### src/rtl/serial_add_pkg.sv
// rtl/serial_add_pkg.sv - shared types and helpers for the bit-serial adder sequencer
package serial_add_pkg;

  typedef enum logic [1:0] {
    IDLE = 2'd0,
    RUN  = 2'd1,
    DONE = 2'd2
  } state_e;

  function automatic int cnt_w(input int width);
    return $clog2(width);
  endfunction

endpackage

### src/rtl/serial_add_ctrl_fa_bit.sv
// rtl/serial_add_ctrl_fa_bit.sv - combinational 1-bit full adder cell
module fa_bit (
  input  logic a,
  input  logic b,
  input  logic cin,
  output logic s,
  output logic cout
);

  assign s    = a ^ b ^ cin;
  assign cout = (a & b) | (a & cin) | (b & cin);

endmodule

### src/rtl/serial_add_ctrl.sv
// rtl/serial_add_ctrl.sv - bit-serial add sequencer, one full-adder cell, LSB first
// Optional subtract mode (op_sub port) enabled by macro SERIAL_ADD_SUB_EN.
module serial_add_ctrl
  import serial_add_pkg::*;
#(
  parameter int WIDTH = 8
) (
  input  logic             clk,
  input  logic             rst_n,
  input  logic             start_valid,
  output logic             start_ready,
  input  logic [WIDTH-1:0] a,
  input  logic [WIDTH-1:0] b,
`ifdef SERIAL_ADD_SUB_EN
  input  logic             op_sub,
`endif
  output logic             busy,
  output logic             res_valid,
  input  logic             res_ready,
  output logic [WIDTH-1:0] sum,
  output logic             cout
);

  localparam int CW = cnt_w(WIDTH);
  localparam logic [CW-1:0] CNT_LAST = CW'(WIDTH - 1);

  state_e           state;
  logic [WIDTH-1:0] a_sh;
  logic [WIDTH-1:0] b_sh;
  logic [WIDTH-1:0] sum_sh;
  logic             carry;
  logic [CW-1:0]    cnt;
  logic             cell_s;
  logic             cell_c;
  logic             sub_sel;
  logic [WIDTH-1:0] sum_next;

`ifdef SERIAL_ADD_SUB_EN
  assign sub_sel = op_sub;
`else
  assign sub_sel = 1'b0;
`endif

  fa_bit u_cell (
    .a   (a_sh[0]),
    .b   (b_sh[0]),
    .cin (carry),
    .s   (cell_s),
    .cout(cell_c)
  );

  assign sum_next = {cell_s, sum_sh[WIDTH-1:1]};

  // sum/cout are only written on the final RUN edge so they stay stable outside it
  always_ff @(posedge clk or negedge rst_n) begin
    if (!rst_n) begin
      state       <= IDLE;
      a_sh        <= '0;
      b_sh        <= '0;
      sum_sh      <= '0;
      carry       <= 1'b0;
      cnt         <= '0;
      start_ready <= 1'b1;
      busy        <= 1'b0;
      res_valid   <= 1'b0;
      sum         <= '0;
      cout        <= 1'b0;
    end else begin
      case (state)
        IDLE: begin
          if (start_valid) begin
            a_sh        <= a;
            b_sh        <= sub_sel ? ~b : b;
            carry       <= sub_sel;
            cnt         <= '0;
            state       <= RUN;
            start_ready <= 1'b0;
            busy        <= 1'b1;
          end
        end
        RUN: begin
          sum_sh <= sum_next;
          a_sh   <= a_sh >> 1;
          b_sh   <= b_sh >> 1;
          carry  <= cell_c;
          // counter holds on the last bit instead of wrapping
          if (cnt == CNT_LAST) begin
            state     <= DONE;
            sum       <= sum_next;
            cout      <= cell_c;
            res_valid <= 1'b1;
          end else begin
            cnt <= cnt + CW'(1);
          end
        end
        DONE: begin
          if (res_ready) begin
            state       <= IDLE;
            res_valid   <= 1'b0;
            busy        <= 1'b0;
            start_ready <= 1'b1;
          end
        end
        default: begin
          state       <= IDLE;
          start_ready <= 1'b1;
          busy        <= 1'b0;
          res_valid   <= 1'b0;
        end
      endcase
    end
  end

endmodule
### config.mk
export PLATFORM = ihp-sg13g2
export DESIGN_NAME = serial_add_ctrl
export DESIGN_NICKNAME = d
export VERILOG_FILES = /design/src/rtl/serial_add_pkg.sv /design/src/rtl/serial_add_ctrl_fa_bit.sv /design/src/rtl/serial_add_ctrl.sv
export SDC_FILE = /design/constraint.sdc
export NUM_CORES = 1
export LEC_CHECK = 0
export BUFFER_PORTS_ARGS = -buffer_cell sg13g2_buf_2
export CAP_MARGIN = 5
export CORE_ASPECT_RATIO = 1.2
export CORE_MARGIN = 30
export CORE_UTILIZATION = 60
export CTS_CLUSTER_DIAMETER = 80
export DETAILED_ROUTE_END_ITERATION = 6
export GPL_ROUTABILITY_DRIVEN = 0
export PLACE_DENSITY = 0.84
export SYNTH_ARGS = -nofsm -noshare
export SYNTH_HDL_FRONTEND = slang
export SYNTH_SLANG_ARGS = --single-unit
### constraint.sdc
create_clock -name clk -period 2.5 [get_ports clk]
set_clock_uncertainty 0.15 [all_clocks]
set_input_delay 0.5 -clock clk [delete_from_list [all_inputs] [get_ports clk]]
set_output_delay 0.5 -clock clk [all_outputs]
set_load 0.02 [all_outputs]
==> impl_metrics.env, run 1 <==
export IMPL_finalInstanceArea_um2=3760
export IMPL_slew_viol_final=0
export IMPL_synth_nets=155
export IMPL_synth_area_mux_share=0.232
export IMPL_drive_above_1_share=0.218
export IMPL_finalWirelength_um=5240
export IMPL_critPathLaunchType="flip-flop"
export IMPL_endpoint_kind="flip-flop"
export IMPL_cp_cell_sequence="buf_1 > nand2b_1 > nand2b_2 > buf_1 > mux2_1"
export IMPL_worstPathArrival_ns=1.38
export IMPL_setup_viol=0
export IMPL_synth_comb_area_leader="multiplexers"
export IMPL_antenna_found_initial=0
export IMPL_yosysTopAreaCellShare=0.598
export IMPL_wl_per_cell_um=27.9
export IMPL_drtIter0Drc=72
export IMPL_hold_viol_final=0
export IMPL_placed_area_um2=3590
export IMPL_period_minus_slack_ns=1.43
export IMPL_via_count=1132
export IMPL_grtUsageTotal=0.0417
export IMPL_coreArea_um2=5370
export IMPL_worstReg2RegEnd="sum[5]"
export IMPL_yosys_warnings=1
export IMPL_rsz0062_at_grt="no"
export IMPL_cts_hold_buffers=0
export IMPL_min_from="res_valid"
export IMPL_max_stage_delay_ns=0.23
export IMPL_rows=21
export IMPL_die_w_um=128
export IMPL_tightest_slew_ns=0.305
export IMPL_die_height_um=142
export IMPL_r2r_cells=5
export IMPL_start_util=0.625
export IMPL_max_cap_violations=0
export IMPL_drt_vias_per_instance=6.02
export IMPL_hpwl_um=4190
export IMPL_grt_pass1_wl_um=8070
export IMPL_postSynth_topFlopCell="dfrbpq_1"
export IMPL_fillers=223
export IMPL_fin_util=0.699
export IMPL_cts_tree="done"
export IMPL_dp_slack_ns=0.913
export IMPL_critPathKind="flip-flop to flip-flop"
export IMPL_cts_resized_gates=0
export IMPL_io_pins=32
export IMPL_rrSetupSlack_ns=1.07
export IMPL_crit_path_frequent_cell="buf_1"
export IMPL_fmax_ghz=0.699
export IMPL_hold_class="flip-flop to flip-flop"
export IMPL_dr_wl_metal4_um=51
export IMPL_synth_common_cells="43 x mux2_1, 41 x dfrbpq_1, 8 x a21oi_1, 7 x a21o_1, 7 x inv_1"
export IMPL_cpMaxStageDelayCell="nand2b_2"
export IMPL_drtPass1Iterations=3
export IMPL_clk_pin_slew_ns=0.04
export IMPL_regArea_um2=2010
export IMPL_worstHoldPathCells=2
export IMPL_synth_cells=135
export IMPL_slew_headroom=0.878
export IMPL_postSynthAreaPerCell_um2=24.9
export IMPL_powerDensity_nw_per_um2=680
export IMPL_grt_ovfl_total=0
export IMPL_yosysTopAreaCell="dfrbpq_1"
export IMPL_synth_most_common_cell="mux2_1"
export IMPL_yosys_area_share_simple=0.0470
export IMPL_htree_levels=3
export IMPL_synth_xor_area_frac=0.00864
export IMPL_postRouteAntennaNets=0
export IMPL_r2r_start="state[0]"
export IMPL_clk_latency_ns=0.22
export IMPL_n_antenna_cell=0
export IMPL_wl_metal3_um=2200
export IMPL_setup_tns_ns=0
export IMPL_cts_root_buf="buf_4"
export IMPL_nWellTaps=0
export IMPL_holdPathEnd="res_valid"
export IMPL_leakage_nw=128
export IMPL_cts_sinks=41
export IMPL_die_area_um2=18200
export IMPL_cts_buffers=9
export IMPL_worst_slack_ns=1.07
export IMPL_required_ns=2.45
export IMPL_ys_ff_latch=41
export IMPL_status="complete, no violations"
export IMPL_grt_max_degree=9
export IMPL_io_buffer_count=31
export IMPL_peakVddDrop_uv=4740
export IMPL_drt_metal2_wl_um=2990
export IMPL_post_cts_setup_buffers=0
export IMPL_ys_seq_area_frac=0.598
export IMPL_drv_fanout=0
export IMPL_synth_compound_area_frac=0.0594
export IMPL_grt_pass1_vias=1231
export IMPL_nNetsFinal=203
export IMPL_clockBufferDepth=2
export IMPL_synth_area_top_cells="dfrbpq_1 60%, mux2_1 23%, buf_8 3.5%"
export IMPL_netlist_area_um2=3360
export IMPL_area_growth_pct=11.8
export IMPL_crit_fanout=7
export IMPL_multi_input_area_um2=1170
export IMPL_route_detailed_drc=0
export IMPL_synth_distinct_cells=19
export IMPL_post_route_period_util=0.572
[state kept, by name, summed over array words and instances (netlist names)]
name,flops
a_sh,8
b_sh,8
busy,1
carry,1
cnt,3
cout,1
res_valid,1
start_ready,1
state,2
sum,8
sum_sh,7
[worst max-delay path by stage]
stage | start | end | slack (ns) | cells past startpoint
global placement | start_valid | a_sh[3] | 0.97 | 4
detailed placement | start_valid | b_sh[5] | 0.91 | 4
floorplan | start_valid | a_sh[0] | 1.27 | 4
finish | state[0] | sum[5] | 1.07 | 5
global route | state[0] | sum[5] | 0.98 | 5
CTS | state[0] | sum[7] | 1.08 | 5
[layout by cell type, fill, tap and decap left out, types with 2 or more instances in the layout]
cell	Yosys	routed
xnor2_1	2	2
dfrbpq_1	41	41
buf_4	2	9
inv_1	7	14
buf_1	0	13
nand2b_1	3	3
or2_1	2	2
a21oi_1	8	8
buf_2	0	31
mux2_1	43	43
nor3_1	5	5
a21o_1	7	7
o21ai_1	3	3
[metal layers]
layer | vias up | part of all wire | GRT usage
Metal4 | 0 | 0.0097 | 0
Metal1 | 613 | - | -
Metal5 | - | 0 | 0
Metal2 | 507 | 0.57 | 0.111
Metal3 | 12 | 0.42 | 0.0615
[report_power, final]
| part | switching, mW | internal, mW |
|---|---|---|
| clock | 0.146 | 0.141 |
| sequential | 0.131 | 1.33 |
| combinational | 0.328 | 0.479 |
| total | 0.605 | 1.95 |
[cell families after synthesis]
| kind of cell | after synthesis |
|---|---|
| DFF | 41 |
| AOI/OAI and AO/OA | 19 |
| xor gates and xnor gates | 2 |
| and+or+nand+nor | 16 |
| muxes | 43 |
| buffers and inverters | 14 |
[worst max-delay path: cells and delay by family, from the launching register on]
kind / cells / cell delay, ns
buffers and inverters: 2 / 0.34
DFF: 1 / 0.22
and+or+nand+nor: 2 / 0.44
muxes: 1 / 0.16
[final cells by class]
| cell class | count | share of cell area |
|---|---|---|
| clock buffer | 9 | 0.0348 |
| inverter | 7 | 0.0101 |
| timing repair buffer | 44 | 0.100 |
| multi-input combinational | 80 | 0.310 |
| clock inverter | 7 | 0.0101 |
| sequential | 41 | 0.535 |
[stage by stage]
step                hold slack [ns]  power (mW)  cells
floorplan                     0.141        2.15    135
global placement              0.136        2.24    172
detailed placement            0.140        2.29    172
CTS                           0.154        2.58    188
global route                  0.177        2.67    188
finish                        0.149        2.56    188
Note: power is estimated with default switching activity, not from simulation.
==> run 2: changes to the inputs <==
Settings changed: ABC_AREA from default to 1, CORE_UTILIZATION 60 to 55, PLACE_DENSITY 0.84 to 0.77.
Clock period 2.5 ns to 1.4 ns, I/O delays scaled along.
==> impl_metrics.env, run 2 <==
export IMPL_synth_compound_area_frac=0.138
export IMPL_ys_seq_area_frac=0.609
export IMPL_synth_area_top_cells="dfrbpq_1 61%, nand2_1 9.5%, o21ai_1 9.1%"
export IMPL_fmax_ghz=0.843
export IMPL_die_area_um2=18900
export IMPL_synth_distinct_cells=18
export IMPL_leakage_nw=142
export IMPL_setup_viol=0
export IMPL_endpoint_kind="flip-flop"
export IMPL_synth_cells=202
export IMPL_route_detailed_drc=0
export IMPL_synth_comb_area_leader="simple AND/OR/NAND/NOR gates"
export IMPL_rsz0062_at_grt="no"
export IMPL_postSynthAreaPerCell_um2=16.3
export IMPL_grt_max_degree=9
export IMPL_tightest_slew_ns=0.342
export IMPL_hold_class="input pin to flip-flop"
export IMPL_synth_xor_area_frac=0.00440
export IMPL_synth_area_mux_share=0
export IMPL_powerDensity_nw_per_um2=1090
export IMPL_slew_viol_final=0
export IMPL_hpwl_um=4310
export IMPL_yosysTopAreaCellShare=0.609
export IMPL_n_antenna_cell=0
export IMPL_status="complete, no violations"
export IMPL_via_count=1387
export IMPL_mostFrequentLayoutCells="43 x nand2_1, 41 x dfrbpq_1, 33 x o21ai_1, 32 x buf_2, 28 x inv_1"
export IMPL_clk_latency_ns=0.22
export IMPL_yosysTopAreaCell="dfrbpq_1"
export IMPL_final_common_cell="nand2_1"
export IMPL_worstPathArrival_ns=1.12
export IMPL_coreArea_um2=5830
export IMPL_cts_hold_buffers=0
export IMPL_cts_buffers=9
export IMPL_cts_sinks=41
export IMPL_crit_fanout=8
export IMPL_io_buffer_count=31
export IMPL_drive_above_1_share=0.168
export IMPL_die_w_um=131
export IMPL_finalPower_mw=4.19
export IMPL_slew_headroom=0.864
export IMPL_start_util=0.566
export IMPL_use_metal2=0.107
export IMPL_required_ns=1.33
export IMPL_post_route_period_util=0.847
export IMPL_grt_pass1_vias=1345
export IMPL_critPathKind="flip-flop to flip-flop"
export IMPL_htree_levels=3
export IMPL_use_metal3=0.0598
export IMPL_rows=22
export IMPL_cts_resized_gates=0
export IMPL_cts_tree="done"
export IMPL_drt_vias_per_instance=5.29
export IMPL_peakVddDrop_uv=12200
export IMPL_wl_per_cell_um=20.7
export IMPL_ys_ff_latch=41
export IMPL_setup_tns_ns=0
export IMPL_netlist_area_um2=3300
export IMPL_synth_nets=222
export IMPL_grtUsagemetal4=0
export IMPL_drv_fanout=0
export IMPL_synth_common_cells="43 x nand2_1, 41 x dfrbpq_1, 33 x o21ai_1, 21 x inv_1, 17 x nor2_1"
export IMPL_grt_pass1_wl_um=8510
export IMPL_period_minus_slack_ns=1.19
export IMPL_critPathLaunchType="flip-flop"
export IMPL_nWellTaps=0
export IMPL_yosys_warnings=1
export IMPL_finalWirelength_um=5430
export IMPL_drtIter0Drc=73
export IMPL_clockBufferDepth=2
export IMPL_nNetsFinal=277
export IMPL_reg_top3="a_sh x8, b_sh x8, sum x8"
export IMPL_drtPass1Iterations=4
export IMPL_synth_most_common_cell="nand2_1"
export IMPL_grtUsageTotal=0.0403
export IMPL_yosys_area_share_simple=0.189
export IMPL_io_pins=32
export IMPL_antenna_found_initial=0
export IMPL_clk_pin_slew_ns=0.04
export IMPL_cts_root_buf="buf_4"
export IMPL_grt_ovfl_total=0
export IMPL_hold_viol_final=0
export IMPL_post_cts_setup_buffers=0
export IMPL_grt_busiest_layer="Metal2"
export IMPL_max_cap_violations=0
export IMPL_postRouteAntennaNets=0
export IMPL_postSynth_topFlopCell="dfrbpq_1"
export IMPL_area_growth_pct=16.2
export IMPL_die_height_um=145
-- run 2: cell types whose count changed in the layout (fill, tap and decap cells not counted), moves of 7 or more --
cell / change
buf_1: +7
nand2_1: +43
mux2_1: -43
a21o_1: -7
nand2b_1: +12
a21oi_1: +8
o21ai_1: +30
nor2_1: +16
inv_1: +14
-- run 2: critical path, stage by stage (launching register included) --
cell and delay, ns:
dfrbpq_1 0.24, inv_4 0.05, nor2_2 0.16, nand2_2 0.17, buf_1 0.16, o21ai_1 0.13
-- run 2: cells by family after synthesis --
kind of cell           count (synthesis)
XOR/XNOR                               1
flip-flops                            41
AND/OR/NAND/NOR                       80
AO/OA/AOI/OAI                         50
buffers and inverters                 30
-- run 2: where the power goes --
group          internal (mW)  total, mW  switching [mW]
clock                  0.251      0.508           0.257
combinational          0.460       1.19           0.725
sequential              2.32       2.50           0.181
-- run 2: final timing paths --
kind,start,endpoint,slack (ns),cells after the start
min reg2reg,start_ready,start_ready,0.14,2
max,state[0],sum[4],0.21,5
min,b[7],b_sh[7],0.07,3
max in group asynchronous,rst_n,sum[0],0.70,2
min in group asynchronous,rst_n,sum_sh[6],0.27,2
max reg2reg,state[0],sum[4],0.21,5
-- run 2: stage by stage --
step           utilization  cell area, um2  worst slack, ns  std cells  hold WS, ns
6_report             0.658            3830            0.214        262       0.0672
5_1_grt              0.658            3830            0.141        262       0.0472
4_1_cts              0.658            3830            0.207        262       0.0525
3_5_place_dp         0.629            3660            0.130        246        0.130
3_3_place_gp         0.629            3660            0.171        246        0.126
2_1_floorplan            -            3300            0.410        202        0.116
-- run 2: metal layers --
layer	wire, um	vias to the layer above
Metal5	0	-
Metal1	-	793
Metal4	54	0
Metal2	3170	586
Metal3	2210	8
-- run 2: final cells by class --
cell class                      count  area [um2]
Fill cell                         312        2000
Inverter                           22         125
Multi-Input combinational cell    131        1090
Clock inverter                      7        38.1
Clock buffer                        9         131
Sequential cell                    41        2010
Timing Repair Buffer               52         435
==> run 3: changes to the inputs <==
Clock period 1.4 ns to 1.15 ns, I/O delays scaled along.
==> impl_metrics.env, run 3 (synthesized netlist as in run 2, its figures left out) <==
export IMPL_holdPathEnd="a_sh[7]"
export IMPL_worstReg2RegEnd="a_sh[2]"
export IMPL_slew_headroom=0.904
export IMPL_endpoint_kind="flip-flop"
export IMPL_grt_busiest_layer="Metal2"
export IMPL_r2r_cells=6
export IMPL_pwr_share_seq=0.585
export IMPL_nNetsFinal=282
export IMPL_grtUsageTotal=0.0416
export IMPL_worstHoldPathCells=3
export IMPL_n_antenna_cell=0
export IMPL_nWellTaps=0
export IMPL_power_switching_mw=1.43
export IMPL_swShare=0.275
export IMPL_fmax_ghz=0.967
export IMPL_io_buffer_count=31
export IMPL_mostFrequentLayoutCells="43 x nand2_1, 40 x dfrbpq_1, 38 x buf_2, 33 x o21ai_1, 28 x inv_1"
export IMPL_setup_tns_ns=0
export IMPL_hold_viol_final=0
export IMPL_grt_max_degree=9
export IMPL_drive_above_1_share=0.199
export IMPL_finalPower_mw=5.21
export IMPL_worstPathArrival_ns=0.99
export IMPL_drtPass1Iterations=4
export IMPL_min_from="a[7]"
export IMPL_route_detailed_drc=0
export IMPL_cts_root_buf="buf_4"
export IMPL_die_area_um2=18900
export IMPL_drv_fanout=0
export IMPL_tightest_slew_ns=0.241
export IMPL_critPathKind="flip-flop to flip-flop"
export IMPL_use_metal2=0.109
export IMPL_post_route_period_util=0.899
export IMPL_pwr_share_comb=0.296
export IMPL_post_cts_setup_buffers=0
export IMPL_io_pins=32
export IMPL_dp_cells=251
export IMPL_leakage_nw=140
export IMPL_worst_slack_ns=0.116
export IMPL_rrSetupSlack_ns=0.12
export IMPL_crit_fanout=8
export IMPL_clkPwrFrac=0.120
export IMPL_critPathLaunchType="flip-flop"
export IMPL_slew_viol_final=0
export IMPL_reg_top3="a_sh x8, b_sh x8, sum x8"
export IMPL_p_int_mw=3.78
export IMPL_drtIter0Drc=110
export IMPL_final_common_cell="nand2_1"
export IMPL_peakVddDrop_uv=14500
export IMPL_hold_class="input pin to flip-flop"
export IMPL_cts_tree="done"
export IMPL_setup_viol=0
export IMPL_dp_slack_ns=0.0411
export IMPL_cts_sinks=41
export IMPL_status="complete, no violations"
export IMPL_wl_per_cell_um=20.3
export IMPL_clk_latency_ns=0.23
export IMPL_htree_levels=3
export IMPL_clk_pin_slew_ns=0.04
export IMPL_required_ns=1.10
export IMPL_finalWirelength_um=5430
export IMPL_area_growth_pct=18.6
export IMPL_clockBufferDepth=2
export IMPL_instances_no_fill=267
export IMPL_r2r_start="state[0]"
export IMPL_via_count=1421
export IMPL_cts_buffers=9
export IMPL_grt_pass1_vias=1444
export IMPL_max_cap_violations=0
export IMPL_antenna_found_initial=0
export IMPL_hpwl_um=4290
export IMPL_die_height_um=145
export IMPL_rsz0062_at_grt="no"
export IMPL_start_util=0.566
export IMPL_postRouteAntennaNets=0
export IMPL_grt_ovfl_total=0
export IMPL_die_w_um=131
export IMPL_period_minus_slack_ns=1.03
export IMPL_coreArea_um2=5830
export IMPL_grt_pass1_wl_um=8730
export IMPL_drt_vias_per_instance=5.32
export IMPL_grtUsagemetal4=0
export IMPL_rows=22
export IMPL_use_metal3=0.0627
export IMPL_powerDensity_nw_per_um2=1330
run 3: cell count changes in the layout (fill, tap and decap cells not counted), sizes merged:
cell	delta
buf	+5
run 3: worst max-delay path by stage:
stage,from,to,slack (ns),cells past startpoint
floorplan,state[0],sum[0],0.16,5
global placement,start_valid,a_sh[6],0.07,7
detailed placement,start_valid,b_sh[5],0.04,7
CTS,state[1],a_sh[2],0.06,7
global route,cnt[0],sum[1],0.03,6
finish,state[0],a_sh[2],0.12,6
run 3: per-layer routing:
metal	vias up	routed length [um]
Metal4	2	221
Metal5	-	5
Metal1	802	-
Metal3	19	2200
Metal2	598	3000
run 3: power by group through the flow:
stage | combinational [mW] | clock, mW | sequential, mW
6_report | 1.54 | 0.624 | 3.04
4_1_cts | 1.58 | 0.641 | 3.05
3_3_place_gp | 1.53 | 0 | 3.06
5_1_grt | 1.76 | 0.706 | 3.09
2_1_floorplan | 0.930 | 0 | 3.11
3_5_place_dp | 1.56 | 0 | 3.07
run 3: area by class of cell:
class,instances,area [um2]
clock buffer,9,131
clock inverter,7,38.1
fill,300,1910
inverter,22,125
multi-input combinational,131,1090
sequential,41,2010
timing repair buffer,57,515
run 3: through the flow:
| step | hold WS, ns | area (um2) | utilization |
|---|---|---|---|
| after floorplan | 0.116 | 3300 | - |
| after global placement | 0.128 | 3740 | 0.642 |
| after detailed placement | 0.132 | 3740 | 0.642 |
| after CTS | 0.00698 | 3910 | 0.671 |
| after global routing | 0.00143 | 3910 | 0.672 |
| final | 0.0146 | 3910 | 0.672 |
run 3: critical path, stage by stage (launching register included):
cell      delay (ns)
dfrbpq_1        0.24
nand2_1         0.12
buf_8           0.11
buf_1           0.11
nand2b_1        0.06
o21ai_1         0.05
a21oi_1         0.07
run 3: what timing repair did:
item / CTS / global route
hold buffers: 0 / 0
resized for setup: 0 / 1
endpoints found under the setup margin: 0 / 4
endpoints found under the hold margin: 0 / 0
